[src/rtl/fetch_pkg.sv]
// Shared types and width helpers for the fetch-line generator.
// Widths derived here are used directly in the port lists of the importing modules.
package fetch_pkg;

    localparam logic [31:0] RESET_PC_DEF = 32'h0000_1000;
    localparam int          EPOCH_W_DEF  = 3;

    typedef logic [EPOCH_W_DEF-1:0] epoch_t;

    typedef enum logic [1:0] {
        BOOT   = 2'd0,
        RUN    = 2'd1,
        HALTED = 2'd2
    } fetch_state_e;

    function automatic int clc_w(input int xlen, input int line_off);
        return xlen - line_off;
    endfunction

    function automatic int bank_w(input int num_banks);
        return $clog2(num_banks);
    endfunction

endpackage

[src/rtl/fetch_clc_gen_redir_arb.sv]
// Fixed-priority redirect arbiter: the lowest-index asserted source wins.
// Purely combinational so it can be exercised on its own.
module redir_arb #(
    parameter int NUM_SRC = 4,
    parameter int XLEN    = 32
) (
    input  logic [NUM_SRC-1:0]      redir_valid,
    input  logic [NUM_SRC*XLEN-1:0] redir_target,
    output logic                    redir_any,
    output logic [XLEN-1:0]         redir_sel_target
);

    assign redir_any = |redir_valid;

    // Scan from the lowest priority upward so the highest-priority hit is written last.
    always_comb begin
        redir_sel_target = '0;
        for (int i = NUM_SRC - 1; i >= 0; i--) begin
            if (redir_valid[i]) begin
                redir_sel_target = redir_target[i*XLEN +: XLEN];
            end
        end
    end

endmodule

[src/rtl/fetch_clc_gen.sv]
// Fetch-line generator: issues groups of NUM_BANKS consecutive cache lines,
// steered to interleaved icache banks, with prioritised redirects, epochs and halt.
module fetch_clc_gen
    import fetch_pkg::*;
#(
    parameter int              XLEN      = 32,
    parameter int              LINE_OFF  = 4,
    parameter int              NUM_BANKS = 2,
    parameter int              NUM_SRC   = 4,
    parameter int              EPOCH_W   = EPOCH_W_DEF,
    parameter logic [XLEN-1:0] RESET_PC  = XLEN'(RESET_PC_DEF)
) (
    input  logic                                        clk,
    input  logic                                        rst,
    input  logic [NUM_SRC-1:0]                          redir_valid,
    input  logic [NUM_SRC*XLEN-1:0]                     redir_target,
    input  logic                                        halt,
    input  logic                                        out_ready,
    output logic                                        out_valid,
    output logic [clc_w(XLEN, LINE_OFF)-1:0]            out_clc,
    output logic [NUM_BANKS*clc_w(XLEN, LINE_OFF)-1:0]  out_bank_clc,
    output logic [bank_w(NUM_BANKS)-1:0]                out_start_bank,
    output logic [LINE_OFF-1:0]                         out_offset,
    output logic [EPOCH_W-1:0]                          out_epoch
);

    localparam int CLC_W  = clc_w(XLEN, LINE_OFF);
    localparam int BANK_W = bank_w(NUM_BANKS);

    fetch_state_e         state_reg, state_next;
    logic [CLC_W-1:0]     clc_reg, clc_next;
    logic [LINE_OFF-1:0]  offset_reg, offset_next;
    logic [EPOCH_W-1:0]   epoch_reg, epoch_next;
    logic                 redir_any;
    logic [XLEN-1:0]      redir_sel_target;
    logic [CLC_W-1:0]     group_base;

    redir_arb #(
        .NUM_SRC (NUM_SRC),
        .XLEN    (XLEN)
    ) u_redir_arb (
        .redir_valid      (redir_valid),
        .redir_target     (redir_target),
        .redir_any        (redir_any),
        .redir_sel_target (redir_sel_target)
    );

    always_ff @(posedge clk) begin
        if (rst) begin
            state_reg  <= BOOT;
            clc_reg    <= RESET_PC[XLEN-1:LINE_OFF];
            offset_reg <= RESET_PC[LINE_OFF-1:0];
            epoch_reg  <= '0;
        end else begin
            state_reg  <= state_next;
            clc_reg    <= clc_next;
            offset_reg <= offset_next;
            epoch_reg  <= epoch_next;
        end
    end

    // A redirect preempts everything, including a stalled group and a pending halt.
    always_comb begin
        state_next  = state_reg;
        clc_next    = clc_reg;
        offset_next = offset_reg;
        epoch_next  = epoch_reg;
        if (redir_any) begin
            state_next  = RUN;
            clc_next    = redir_sel_target[XLEN-1:LINE_OFF];
            offset_next = redir_sel_target[LINE_OFF-1:0];
            epoch_next  = epoch_reg + EPOCH_W'(1);
        end else begin
            case (state_reg)
                BOOT: state_next = RUN;
                RUN: begin
                    if (out_ready) begin
                        clc_next    = clc_reg + CLC_W'(NUM_BANKS);
                        offset_next = '0;
                        if (halt) begin
                            state_next = HALTED;
                        end
                    end
                end
                default: state_next = state_reg;
            endcase
        end
    end

    assign out_valid      = (state_reg == RUN);
    assign out_clc        = clc_reg;
    assign out_offset     = offset_reg;
    assign out_epoch      = epoch_reg;
    assign out_start_bank = clc_reg[BANK_W-1:0];
    assign group_base     = clc_reg & ~CLC_W'(NUM_BANKS - 1);

    // Banks below the start bank hold lines from the next aligned block.
    genvar gi;
    generate
        for (gi = 0; gi < NUM_BANKS; gi++) begin : g_bank
            localparam logic [BANK_W-1:0] BANK_IDX = BANK_W'(gi);
            assign out_bank_clc[gi*CLC_W +: CLC_W] =
                group_base + CLC_W'(gi) +
                ((BANK_IDX < out_start_bank) ? CLC_W'(NUM_BANKS) : CLC_W'(0));
        end
    endgenerate

endmodule

[config.mk]
export PLATFORM = ihp-sg13g2
export DESIGN_NAME = fetch_clc_gen
export DESIGN_NICKNAME = d
export VERILOG_FILES = /design/src/rtl/fetch_pkg.sv /design/src/rtl/fetch_clc_gen_redir_arb.sv /design/src/rtl/fetch_clc_gen.sv
export SDC_FILE = /design/constraint.sdc
export NUM_CORES = 1
export LEC_CHECK = 0
export BUFFER_PORTS_ARGS = -buffer_cell sg13g2_buf_2
export CORE_MARGIN = 17
export CORE_UTILIZATION = 40
export CTS_CLUSTER_DIAMETER = 200
export CTS_CLUSTER_SIZE = 8
export DETAILED_ROUTE_END_ITERATION = 10
export GPL_ROUTABILITY_DRIVEN = 0
export GPL_TIMING_DRIVEN = 0
export PLACE_DENSITY = 0.72
export SLEW_MARGIN = 20
export SYNTH_ARGS = -nofsm -noshare
export SYNTH_HDL_FRONTEND = slang
export SYNTH_HIERARCHICAL = 1
export SYNTH_SLANG_ARGS = --single-unit
[constraint.sdc]
create_clock -name clk -period 1.55 [get_ports clk]
set_input_delay 0.155 -clock clk [delete_from_list [all_inputs] [get_ports clk]]
set_output_delay 0.155 -clock clk [all_outputs]
set_load 0.01 [all_outputs]
==> summary.md, run 1 <==
| Metric | Value |
|---|---|
| Status | `finished, violations left` |
| Failing checks | `setup timing` |
| Post-DP Area | `0.00870 sq mm` |
| Wire per inst | `25.9 microns` |
| Vias per cell | `5.48` |
| Sum of routed wire length over all layers | `approximately 21 mm` |
| CP Cell Sequence | `buf_8, nand3_1, nor3_2, buf_4, buf_4, nand4_1, xnor2_1, buf_2` |
| Final #Nets | `between 900 and 1000` |
| Finished Layout Cells | `798` |
| Maximum capacitance violations | `0` |
| CP endpoint kind | `primary output` |
| Die span in x | `158 microns` |
| Relative slew slack | `90.7%` |
| Share of layout cells above drive strength 1 | `36.1%` |
| Crit path buffers/inverters | `4` |
| Tcrit/Tclk final | `101%` |
| Post-route cell area | `0.00916 sq mm` |
| Most frequent CP cell | `buf_4` |
| WL Metal2 | `10.9 mm` |
| Leakage | `slightly above 400 nW` |
| Total core area | `0.0149 sq mm` |
| Arrival time worst endpoint | `1.41 ns` |
| Tap cells | `0` |
| Starting density of the core | `approximately two fifths` |
| Post-DP HPWL | `17.4 mm` |
| Metal3 Routed Length | `8.85 mm` |
| Final Skew | `0.0106 ns` |
| Crit path max-delay family | `buffers and inverters` |
| Via count | `around 4400` |
| Crit path kind | `flop to primary output` |
| Cell area after synthesis | `0.00614 sq mm` |
| CTS Buf Count | `9` |
| Vias in the first global route | `between 4000 and 5000` |
| Worst endpoint required time | `1.39 ns` |
| Worst-path clk slew | `0.04 ns` |
| Synthesized flop and latch total | `37` |
| RSZ-0062 raised after global routing | `true` |
| Final ANT Viol Nets | `0` |
| DRT iter0 DRCs | `237` |
| Post-Synthesis Cells | `465` |
| Max reg flops | `28` |
| Num rows | `32` |
| Metal4 WL post-DR | `905 microns` |
| Synth top area share | `roughly 30%` |
| Post-synthesis sequential area ratio | `29.5%` |
| Critical path launch point type | `flop` |
| Placed cell count | `approximately 760` |
| CTS tree | `done` |
| Die area | `roughly 0.025 sq mm` |
| Hold Path Class | `primary input to flop` |
| Port-buffer cells | `224` |
| Power, Total | `approximately 2.6 mW` |
| Largest stage delay, worst path | `0.21 ns` |
| Setup TNS | `-0.0293 ns` |
| CTS sink cnt | `37` |
| Final hold slack | `roughly 0.12 ns` |
| Unique cell type count in the Yosys netlist | `32` |
| Final worst path period need | `1.57 ns` |
| Largest net degree at the start of global routing | `9` |
| All-Layer GR Usage | `between 10% and 20%` |
| CTS hold repair buffers | `0` |
| Max clock buf depth | `2` |
| Synth Area per Inst | `13.2 sq um` |
| Setup ws final | `-0.0180 ns` |
| Synth top area cells | `dfrbpq_1, a21oi_1, xor2_1` |
| Predominant post-synthesis flop cell | `dfrbpq_1` |
| Slew @ Worst Pin | `0.232 ns` |
| Post-synth top area cell | `dfrbpq_1` |
| Max-fanout violation count | `0` |
| CP Max Fanout | `8` |
| Area Growth Syn to Fin | `49.2%` |
| Synth warnings | `4` |
| Max H-tree Level | `3` |
| First-pass iteration count of the detailed router | `4` |
| Final Hold Viols | `0` |
| Most frequent cells in the layout | `buf_2, buf_1, a21oi_1, o21ai_1, tiehi` |
| FILL cells | `864` |
| Worst skew pair latency | `0.24 ns` |
| DRC Markers | `0` |
| Die Ht | `158 microns` |
| Most common cell after layout, fill and taps aside | `buf_2` |
| CTS Root Cell | `buf_4` |
| Ports | `229` |
| Pwr Density | `287 mW/mm^2` |
| Diodes inserted | `0` |
| Initial antenna violation count | `0` |
| Crit path max-delay cell type | `dfrbpq_2` |
| Gr ovfl total | `0` |
| Fmax | `638 MHz` |
| Peak supply drop | `6.33 mV` |
| Slew Limit Fails | `0` |
| Final setup vio count | `2` |
| Wire length of the first global-routing pass | `29.7 mm` |
## metal layers
metal   track usage [%]  vias to the layer above  part of all wire, %
Metal1                -                     2252                    -
Metal5                0                        -                    0
Metal2             27.1                     1976                   53
Metal3             16.7                      144                   43
Metal4            0.166                        0                  4.4
## final cells by class
type	count	area [sq um]	share of cell area (%)
multi-input combinational	353	3600	39.3
timing repair buffer	286	2550	27.9
sequential	37	1840	20.1
buffer	64	697	7.60
tie	39	283	3.09
clock buffer	9	131	1.43
inverter	7	38.1	0.416
clock inverter	3	16.3	0.178
## cell families (layout without fill, tap and decap cells)
kind of cell	after synthesis	count (layout)	share of synthesized area [%]
buffers and inverters	73	369	12.2
AND/OR/NAND/NOR	151	151	22.1
AO/OA/AOI/OAI	146	146	22.7
XOR/XNOR	56	56	13.2
other	2	39	0.236
flip-flops	37	37	29.5
## repair_timing
| action | in CTS | in global routing |
|---|---|---|
| resized for setup | 43 | 8 |
| setup endpoints to repair | 35 | 26 |
| pin swaps | 12 | 12 |
| setup buffers | 18 | 13 |
## report_power, final
group	total [mW]	internal [mW]	switching [mW]
clock network	0.459	0.219	0.240
registers	1.44	1.38	0.0620
logic	0.731	0.377	0.353
total	2.63	1.98	0.655
## Yosys cell counts, types with 2 or more instances
library cell and count:
a21oi_1 59, buf_1 51, o21ai_1 49, a22oi_1 37, dfrbpq_1 37, nand2_1 33, nand2b_1 31, xor2_1 31
xnor2_1 25, nor2_1 22, nand3_1 21, nand4_1 14, buf_8 10, inv_1 7, nor2b_1 6, and2_1 5
buf_4 4, nor3_1 4, and3_1 3, and4_1 3, nor4_1 2
## worst reg2reg max path: cells and delay by family (launching register included)
family / cells / stage delay, ns
xor+xnor: 1 / 0.14
buf+inv: 4 / 0.42
flops: 1 / 0.20
compound gates: 1 / 0.09
simple gates: 3 / 0.49
## path summary, 6_finish.rpt
path / depth (start not counted) / startpoint / to / slack (ns)
worst min-delay path: 3 / halt / state_reg[1]$_SDFFE_PP0P_ / 0.12
worst max register to register: 9 / out_clc[2]$_SDFFE_PP0P_ / out_clc[27]$_SDFFE_PP0P_ / 0.08
worst max-delay path: 8 / out_clc[13]$_SDFFE_PP0P_ / out_bank_clc[24] / -0.02
worst min register to register: 2 / state_reg[1]$_SDFFE_PP0P_ / state_reg[1]$_SDFFE_PP0P_ / 0.32
## per-stage QoR
step           utilization, %  worst slack, ns
4_1_cts                  61.1         -0.00236
3_3_place_gp             56.6          -0.0798
2_1_floorplan               -            0.144
3_5_place_dp             58.3           -0.249
5_1_grt                  61.4           -0.103
6_report                 61.4          -0.0180
Note: power is estimated with default switching activity, not from simulation.
==> run 2: changes to the inputs <==
ABC_AREA = 1   (was default)
CELL_PAD_IN_SITES_DETAIL_PLACEMENT = 1   (was default)
CELL_PAD_IN_SITES_GLOBAL_PLACEMENT = 1   (was default)
CORE_UTILIZATION = 35   (was 40)
PLACE_DENSITY = default   (was 0.72)
PLACE_DENSITY_LB_ADDON = 0.1   (was default)
==> run 2 against run 1 <==
The run now ends clean. Die area increased by 31%. Global-route usage increased by 0.76 points. Area after synthesis increased by 23%. Critical endpoint is now out_clc[3]$_SDFFE_PP0P_. Critical path depth increased by 6. Count of clock-buffer cells in the layout unchanged.
==> summary.md, run 2 <==
| Metric | Value |
|---|---|
| Status | `finished, final reports clean` |
| Most frequent CP cell | `buf_8` |
| Worst endpoint required time | `1.58 ns (+0.19 ns)` |
| Port-buffer cells | `221 (-1.3%)` |
| Share of layout cells above drive strength 1 | `34.9% (-1.2 points)` |
| Most frequent cells in the layout | `buf_2, nand2_1, buf_1, a21oi_1, inv_1` |
| Via count | `5433 (+24%)` |
| Relative slew slack | `89.8% (-0.93 points)` |
| Logic pwr share | `28.8% (+1.1 points)` |
| Max clock buf depth | `2 (unchanged)` |
| Most frequent cell after synthesis | `nand2_1` |
| Mux cell area share after synthesis | `1.45% (+1.4 points)` |
| Synth Area per Inst | `11.5 sq um (-13%)` |
| Main combinational cell family by area after synthesis | `simple AND/OR/NAND/NOR gates` |
| CTS tree | `done` |
| Final Hold Viols | `0 (unchanged)` |
| Crit path max-delay family | `buffers and inverters` |
| Crit path buffers/inverters | `10 (+6)` |
| Pwr Density | `279 mW/mm^2 (-3.0%)` |
| Post-DP Area | `0.0101 sq mm (+16%)` |
| Post-synthesis sequential area ratio | `24.1% (-5.4 points)` |
| Max reg flops | `28 (unchanged)` |
| Psw | `0.800 mW (+22%)` |
| CP Cell Sequence | `buf_16, buf_8, buf_8, buf_4, or4_1, buf_8, inv_1, nand2_2, inv_2, buf_8, buf_4, buf_8, a22oi_1, a21oi_1` |
| Setup ws final | `0.0302 ns (+0.0482 ns)` |
| Die area | `0.0326 sq mm (+31%)` |
| Gr ovfl total | `0 (unchanged)` |
| Net Sw Frac | `26.4% (+1.5 points)` |
| Num rows | `38 (+19%)` |
| Slew @ Worst Pin | `0.256 ns (+0.0233 ns)` |
| Area Growth Syn to Fin | `44.7%` |
| Fmax | `658 MHz (+3.2%)` |
| Synthesized flop and latch total | `37 (unchanged)` |
| CTS Buf Count | `9 (unchanged)` |
| Hold Path Class | `primary input to flop` |
| Predominant post-synthesis flop cell | `dfrbpq_1` |
| Worst-path clk slew | `0.03 ns (about the same)` |
| Slew Limit Fails | `0 (unchanged)` |
| Wire length of the first global-routing pass | `42.2 mm (+42%)` |
| Final Skew | `0.00422 ns (-0.00642 ns)` |
| Worst skew pair latency | `0.18 ns (-0.06 ns)` |
| All-Layer GR Usage | `11.5% (+0.76 points)` |
| Critical path launch point type | `primary input` |
| Clock share of power | `23.8% (+6.4 points)` |
| Peak supply drop | `5.95 mV (-6.1%)` |
| First-pass iteration count of the detailed router | `4 (unchanged)` |
| Tap cells | `0 (unchanged)` |
| RSZ-0062 raised after global routing | `true` |
| Initial antenna violation count | `0 (unchanged)` |
| Post-synth top area cell | `dfrbpq_1` |
| Max-fanout violation count | `0 (unchanged)` |
| Post-synthesis compound-gate area fraction | `20.1% (-2.6 points)` |
| CP endpoint kind | `flop` |
| Largest stage delay, worst path | `0.28 ns (+0.07 ns)` |
| Largest net degree at the start of global routing | `9 (unchanged)` |
| Post-synth top cells | `nand2_1, a21oi_1, inv_1, nand3_1, buf_1` |
| Placed cell count | `953 (+25%)` |
| Cell area after synthesis | `0.00753 sq mm (+23%)` |
| CP Max Fanout | `8 (unchanged)` |
| Crit path kind | `primary input to flop` |
| Vias in the first global route | `5655 (+29%)` |
| Setup TNS | `0 ns (+0.0293 ns)` |
| Ports | `229 (unchanged)` |
| DRC Markers | `0 (unchanged)` |
| Unique cell type count in the Yosys netlist | `31 (-3.1%)` |
| Die span in x | `181 microns (+14%)` |
| Vias per cell | `5.42 (-1.1%)` |
| Final Util | `52.0% (-9.4 points)` |
| Post-Synthesis Cells | `655 (+41%)` |
| Worst slack, placed | `-0.990 ns (-0.741 ns)` |
| Synth top area share | `24.1% (-5.4 points)` |
| CTS Root Cell | `buf_8` |
| Total core area | `0.0210 sq mm (+40%)` |
| Crit path max-delay cell type | `or4_1` |
| Final #Nets | `1138 (+22%)` |
| Post-route cell area | `0.0109 sq mm (+19%)` |
| Simple-Gate Fraction of Synth Area | `31.9% (+9.8 points)` |
| Most common cell after layout, fill and taps aside | `buf_2` |
| Post-DP HPWL | `24.1 mm (+39%)` |
| Synth warnings | `4 (unchanged)` |
| Maximum capacitance violations | `0 (unchanged)` |
| Final ANT Viol Nets | `0 (unchanged)` |
| Sequential power share | `47.3% (-7.5 points)` |
| Die Ht | `181 microns (+14%)` |
| Finished Layout Cells | `1003 (+26%)` |
| Arrival time worst endpoint | `1.55 ns (+0.14 ns)` |
| Starting density of the core | `35.9% (-5.2 points)` |
| Internal Power | `2.24 mW (+13%)` |
| Area share of xor/xnor cells in the synthesized design | `3.47% (-9.8 points)` |
| Final worst path period need | `1.52 ns (-0.0482 ns)` |
| Diodes inserted | `0 (unchanged)` |
| Final setup vio count | `0 (-2)` |
| Synth top area cells | `dfrbpq_1, nand2_1, a21oi_1` |
| CTS sink cnt | `37 (unchanged)` |
| Tcrit/Tclk final | `98.1% (-3.1 points)` |
| Max H-tree Level | `3 (unchanged)` |
| DRT iter0 DRCs | `280 (+18%)` |
| Wire per inst | `28.7 microns (+11%)` |
| Leakage | `582 nW (+40%)` |
| Sum of routed wire length over all layers | `28.8 mm (+39%)` |
-- run 2: cell count changes after synthesis, moves of 14 or more --
cell,change
a21oi_1,+18
a21oi_2,+22
inv_1,+58
nand2_1,+165
nand2b_1,-29
nand3_1,+32
nand4_1,-14
o21ai_1,-31
xor2_1,-28
-- run 2: path summary, 6_finish.rpt --
kind,startpoint,endpoint,slack (ns),cells past startpoint
hold / removal,rst,out_clc[8]$_SDFFE_PP1P_,0.20,3
setup / recovery,redir_valid[1],out_clc[3]$_SDFFE_PP0P_,0.03,14
setup reg to reg,out_clc[2]$_SDFFE_PP0P_,out_clc[14]$_SDFFE_PP0P_,0.29,10
hold reg to reg,out_epoch[2]$_SDFFE_PP0P_,out_epoch[2]$_SDFFE_PP0P_,0.28,1
-- run 2: area by class of cell --
type | instances | area (sq um)
inverters | 67 | 405
tie cells | 39 | 283
clock inverters | 3 | 16.3
clock buffers | 9 | 212
multi-input cells | 478 | 4380
repair buffers | 300 | 2720
fillers | 1681 | 10100
flip-flops and latches | 37 | 1840
plain buffers | 70 | 1030
-- run 2: worst reg2reg max path, delay by kind of cell (launching register included) --
family	cells	stage delay (ns)
flops	1	0.19
xor+xnor	1	0.13
buf+inv	3	0.28
compound gates	1	0.08
simple gates	5	0.45
-- run 2: timing repair --
item | 4_1_cts | 5_1_grt
setup buffers | 14 | 25
setup endpoints to repair | 54 | 46
pin swaps | 7 | 13
hold buffers | 0 | 0
resized for setup | 37 | 43
-- run 2: cells by family after synthesis --
| family | count (synthesis) |
|---|---|
| xor+xnor | 18 |
| compound gates | 147 |
| mux | 6 |
| buf+inv | 138 |
| flops | 37 |
| other cells | 2 |
| simple gates | 307 |
-- run 2: metrics by stage --
stage	hold WS, ns	power (mW)
3_3_place_gp	0.276	2.22
2_1_floorplan	0.292	1.86
3_5_place_dp	0.278	2.27
5_1_grt	0.218	3.18
4_1_cts	0.198	3.01
6_report	0.196	3.04
-- run 2: per-layer routing --
metal   vias to the layer above  routed length, microns  track usage [%]
Metal5                        -                       0                0
Metal4                        0                    1050            0.369
Metal3                      140                   12300             17.6
Metal2                     2494                   15400             29.4
Metal1                     2799                       -                -
-- run 2: power groups by stage --
| stage | Combinational (mW) | Sequential, mW | Clock, mW |
|---|---|---|---|
| floorplan | 0.429 | 1.43 | 0 |
| global placement | 0.784 | 1.44 | 0 |
| detailed placement | 0.833 | 1.44 | 0 |
| CTS | 0.845 | 1.43 | 0.729 |
| global route | 0.959 | 1.44 | 0.776 |
| finish | 0.876 | 1.44 | 0.724 |
==> run 3: changes to the inputs <==
CORE_UTILIZATION = 38   (was 35)
SKIP_CTS_REPAIR_TIMING = 1   (was default)
clock period = 1.85 ns   (was 1.55 ns; I/O delays follow)
==> run 3 against run 2 <==
Power shrank 18%. Hold slack gained 0.050 ns. Combinational power shrank 21%. Non-clock buffer count shrank 31. Sequential share of layout area grew 0.45 points. Flip-flop and latch count is the same. Cell count shrank 3.1%. Critical path depth is the same. Via count shrank 4.9%. First-iteration DRC count grew 19%. Setup slack gained 0.11 ns. Count of clock-buffer cells in the layout is the same. Highest routed layer unchanged.
==> summary.md, run 3 (synthesis results as in run 2) <==
| Metric | Value |
|---|---|
| Status | `finished, final reports clean` |
| Sequential power share | `47.9% (+0.6 points)` |
| First-pass iteration count of the detailed router | `4 (unchanged)` |
| CTS Root Cell | `buf_8` |
| Logic pwr share | `27.8% (-1.0 points)` |
| Wire length of the first global-routing pass | `40.8 mm (-3.2%)` |
| CTS sink cnt | `37 (unchanged)` |
| Global-route Metal3 utilization | `17.9% (+0.35 points)` |
| Vias per cell | `5.32 (-1.8%)` |
| Sum of routed wire length over all layers | `27.2 mm (-5.6%)` |
| Wire per inst | `28.0 microns (-2.6%)` |
| Critical path launch point type | `primary input` |
| Max-fanout violation count | `0 (unchanged)` |
| Crit path max-delay cell type | `or4_1` |
| Gr ovfl total | `0 (unchanged)` |
| Diodes inserted | `0 (unchanged)` |
| Worst-path clk slew | `0.03 ns (about the same)` |
| Maximum capacitance violations | `0 (unchanged)` |
| Total core area | `0.0191 sq mm (-9.0%)` |
| Internal Power | `1.85 mW (-17%)` |
| Power, Total | `2.50 mW (-18%)` |
| Final Hold Viols | `0 (unchanged)` |
| Arrival time worst endpoint | `1.76 ns (+0.21 ns)` |
| Final Skew | `0.00383 ns (-0.000387 ns)` |
| Finished Layout Cells | `972 (-3.1%)` |
| Register area | `0.00181 sq mm (-1.6%)` |
| Via count | `5168 (-4.9%)` |
| Fmax | `slightly below 600 MHz` |
| Vias in the first global route | `5376 (-4.9%)` |
| Tap cells | `0 (unchanged)` |
| Most common cell after layout, fill and taps aside | `buf_2` |
| CP endpoint kind | `flop` |
| GR Layer Usage Metal2 | `31.5% (+2.1 points)` |
| Max reg flops | `28 (unchanged)` |
| Multi-input logic area | `0.00430 sq mm (-2.0%)` |
| CTS Buf Count | `9 (unchanged)` |
| GR Util Metal4 | `0.311% (-0.059 points)` |
| Leakage | `490 nW (-16%)` |
| Post-route cell area | `0.0104 sq mm (-4.1%)` |
| Die span in x | `175 microns (-3.3%)` |
| Tcrit/Tclk final | `92.4%` |
| Final worst path period need | `roughly 1.7 ns` |
| All-Layer GR Usage | `12.0% (+0.55 points)` |
| Post-DP HPWL | `23.6 mm (-2.0%)` |
| Worst endpoint required time | `1.90 ns (+0.32 ns)` |
| Crit path buffers/inverters | `10 (unchanged)` |
| Final ANT Viol Nets | `0 (unchanged)` |
| CP Max Fanout | `8 (unchanged)` |
| Pwr Density | `240 mW/mm^2 (-14%)` |
| Most frequent cells in the layout | `buf_2, nand2_1, buf_1, a21oi_1, inv_1` |
| Hold Path Class | `primary input to flop` |
| Relative slew slack | `89.8% (about the same)` |
| Num rows | `36 (-5.3%)` |
| Max H-tree Level | `3 (unchanged)` |
| Port-buffer cells | `221 (unchanged)` |
| Worst skew pair latency | `0.18 ns (about the same)` |
| Share of layout cells above drive strength 1 | `30.8% (-4.1 points)` |
| Largest stage delay, worst path | `0.24 ns (-0.04 ns)` |
| CP Cell Sequence | `buf_16, buf_4, buf_8, buf_1, or4_1, buf_4, inv_1, nand2_2, inv_2, buf_4, buf_2, buf_2, a22oi_1, a21oi_1` |
| DRT iter0 DRCs | `332 (+19%)` |
| Area Growth Syn to Fin | `38.8%` |
| FILL cells | `1552 (-7.7%)` |
| DRC Markers | `0 (unchanged)` |
| Crit path max-delay family | `buffers and inverters` |
| Clock share of power | `24.3% (+0.5 points)` |
| Placed cell count | `953 (unchanged)` |
| Die Ht | `175 microns (-3.3%)` |
| Psw | `0.657 mW (-18%)` |
| Gr busiest metal | `Metal2` |
| Slew Limit Fails | `0 (unchanged)` |
| Ports | `229 (unchanged)` |
| Most frequent CP cell | `buf_4` |
| Max clock buf depth | `2 (unchanged)` |
| Net Sw Frac | `26.2% (-0.12 points)` |
| CTS tree | `done` |
| Final #Nets | `1107 (-2.7%)` |
| Post-DP Area | `0.0101 sq mm (unchanged)` |
| Slew @ Worst Pin | `0.256 ns (-0.000188 ns)` |
| Die area | `0.0305 sq mm (-6.4%)` |
| Final setup vio count | `0 (unchanged)` |
| Initial antenna violation count | `0 (unchanged)` |
| Starting density of the core | `39.5% (+3.6 points)` |
| Largest net degree at the start of global routing | `9 (unchanged)` |
| Crit path kind | `primary input to flop` |
| Peak supply drop | `4.14 mV (-30%)` |
-- run 3: cell count changes in the layout (fill, tap and decap cells not counted), moves of 4 or more --
cell and delta:
nor2_2 -7, nand2_1 +7, dfrbpq_1 +16, nor3_2 -5, buf_2 -7, nand2_2 -7, nor3_1 +5, buf_1 -17
nor2_1 +7, buf_8 -4, dfrbpq_2 -16
-- run 3: final cells by class --
class | count | area share (%)
Clock inverter | 3 | 0.156
Inverter | 67 | 3.80
Buffer | 70 | 9.72
Timing Repair Buffer | 269 | 23.1
Tie cell | 39 | 2.71
Multi-Input combinational cell | 478 | 41.1
Clock buffer | 9 | 2.03
Sequential cell | 37 | 17.4
-- run 3: final timing paths --
| path | startpoint | slack [ns] | endpoint | depth (start not counted) |
|---|---|---|---|---|
| max | redir_valid[1] | 0.14 | out_clc[3]$_SDFFE_PP0P_ | 14 |
| min | rst | 0.25 | out_clc[8]$_SDFFE_PP1P_ | 3 |
| max reg2reg | out_clc[2]$_SDFFE_PP0P_ | 0.47 | out_clc[27]$_SDFFE_PP0P_ | 9 |
| min reg2reg | out_epoch[2]$_SDFFE_PP0P_ | 0.29 | out_epoch[2]$_SDFFE_PP0P_ | 1 |
-- run 3: worst min-delay path: cells and delay by family --
kind	cells	cell delay, ns
buf+inv	1	0.09
simple gates	1	0.04
compound gates	1	0.05
-- run 3: stage by stage --
stage	worst slack, ns	util, %	TNS [ns]	hold WS (ns)
floorplan	0.452	-	0	0.292
global placement	-0.0204	51.4	-0.0307	0.276
detailed placement	-0.731	52.9	-17.02	0.283
CTS	-0.551	54.1	-11.78	0.243
global route	-0.0255	54.8	-0.0330	0.260
finish	0.141	54.8	0	0.247
-- run 3: power groups by stage --
stage	sequential, mW	clock (mW)	combinational (mW)
6_report	1.20	0.610	0.696
5_1_grt	1.21	0.658	0.765
4_1_cts	1.20	0.623	0.697
3_5_place_dp	1.21	0	0.695
3_3_place_gp	1.20	0	0.653
2_1_floorplan	1.20	0	0.359
-- run 3: routing by layer --
metal | vias up | wire, microns | part of all wire (%)
Metal5 | - | 0 | 0
Metal4 | 0 | 934 | 3.4
Metal3 | 127 | 11500 | 42
Metal2 | 2313 | 14800 | 54
Metal1 | 2728 | - | -
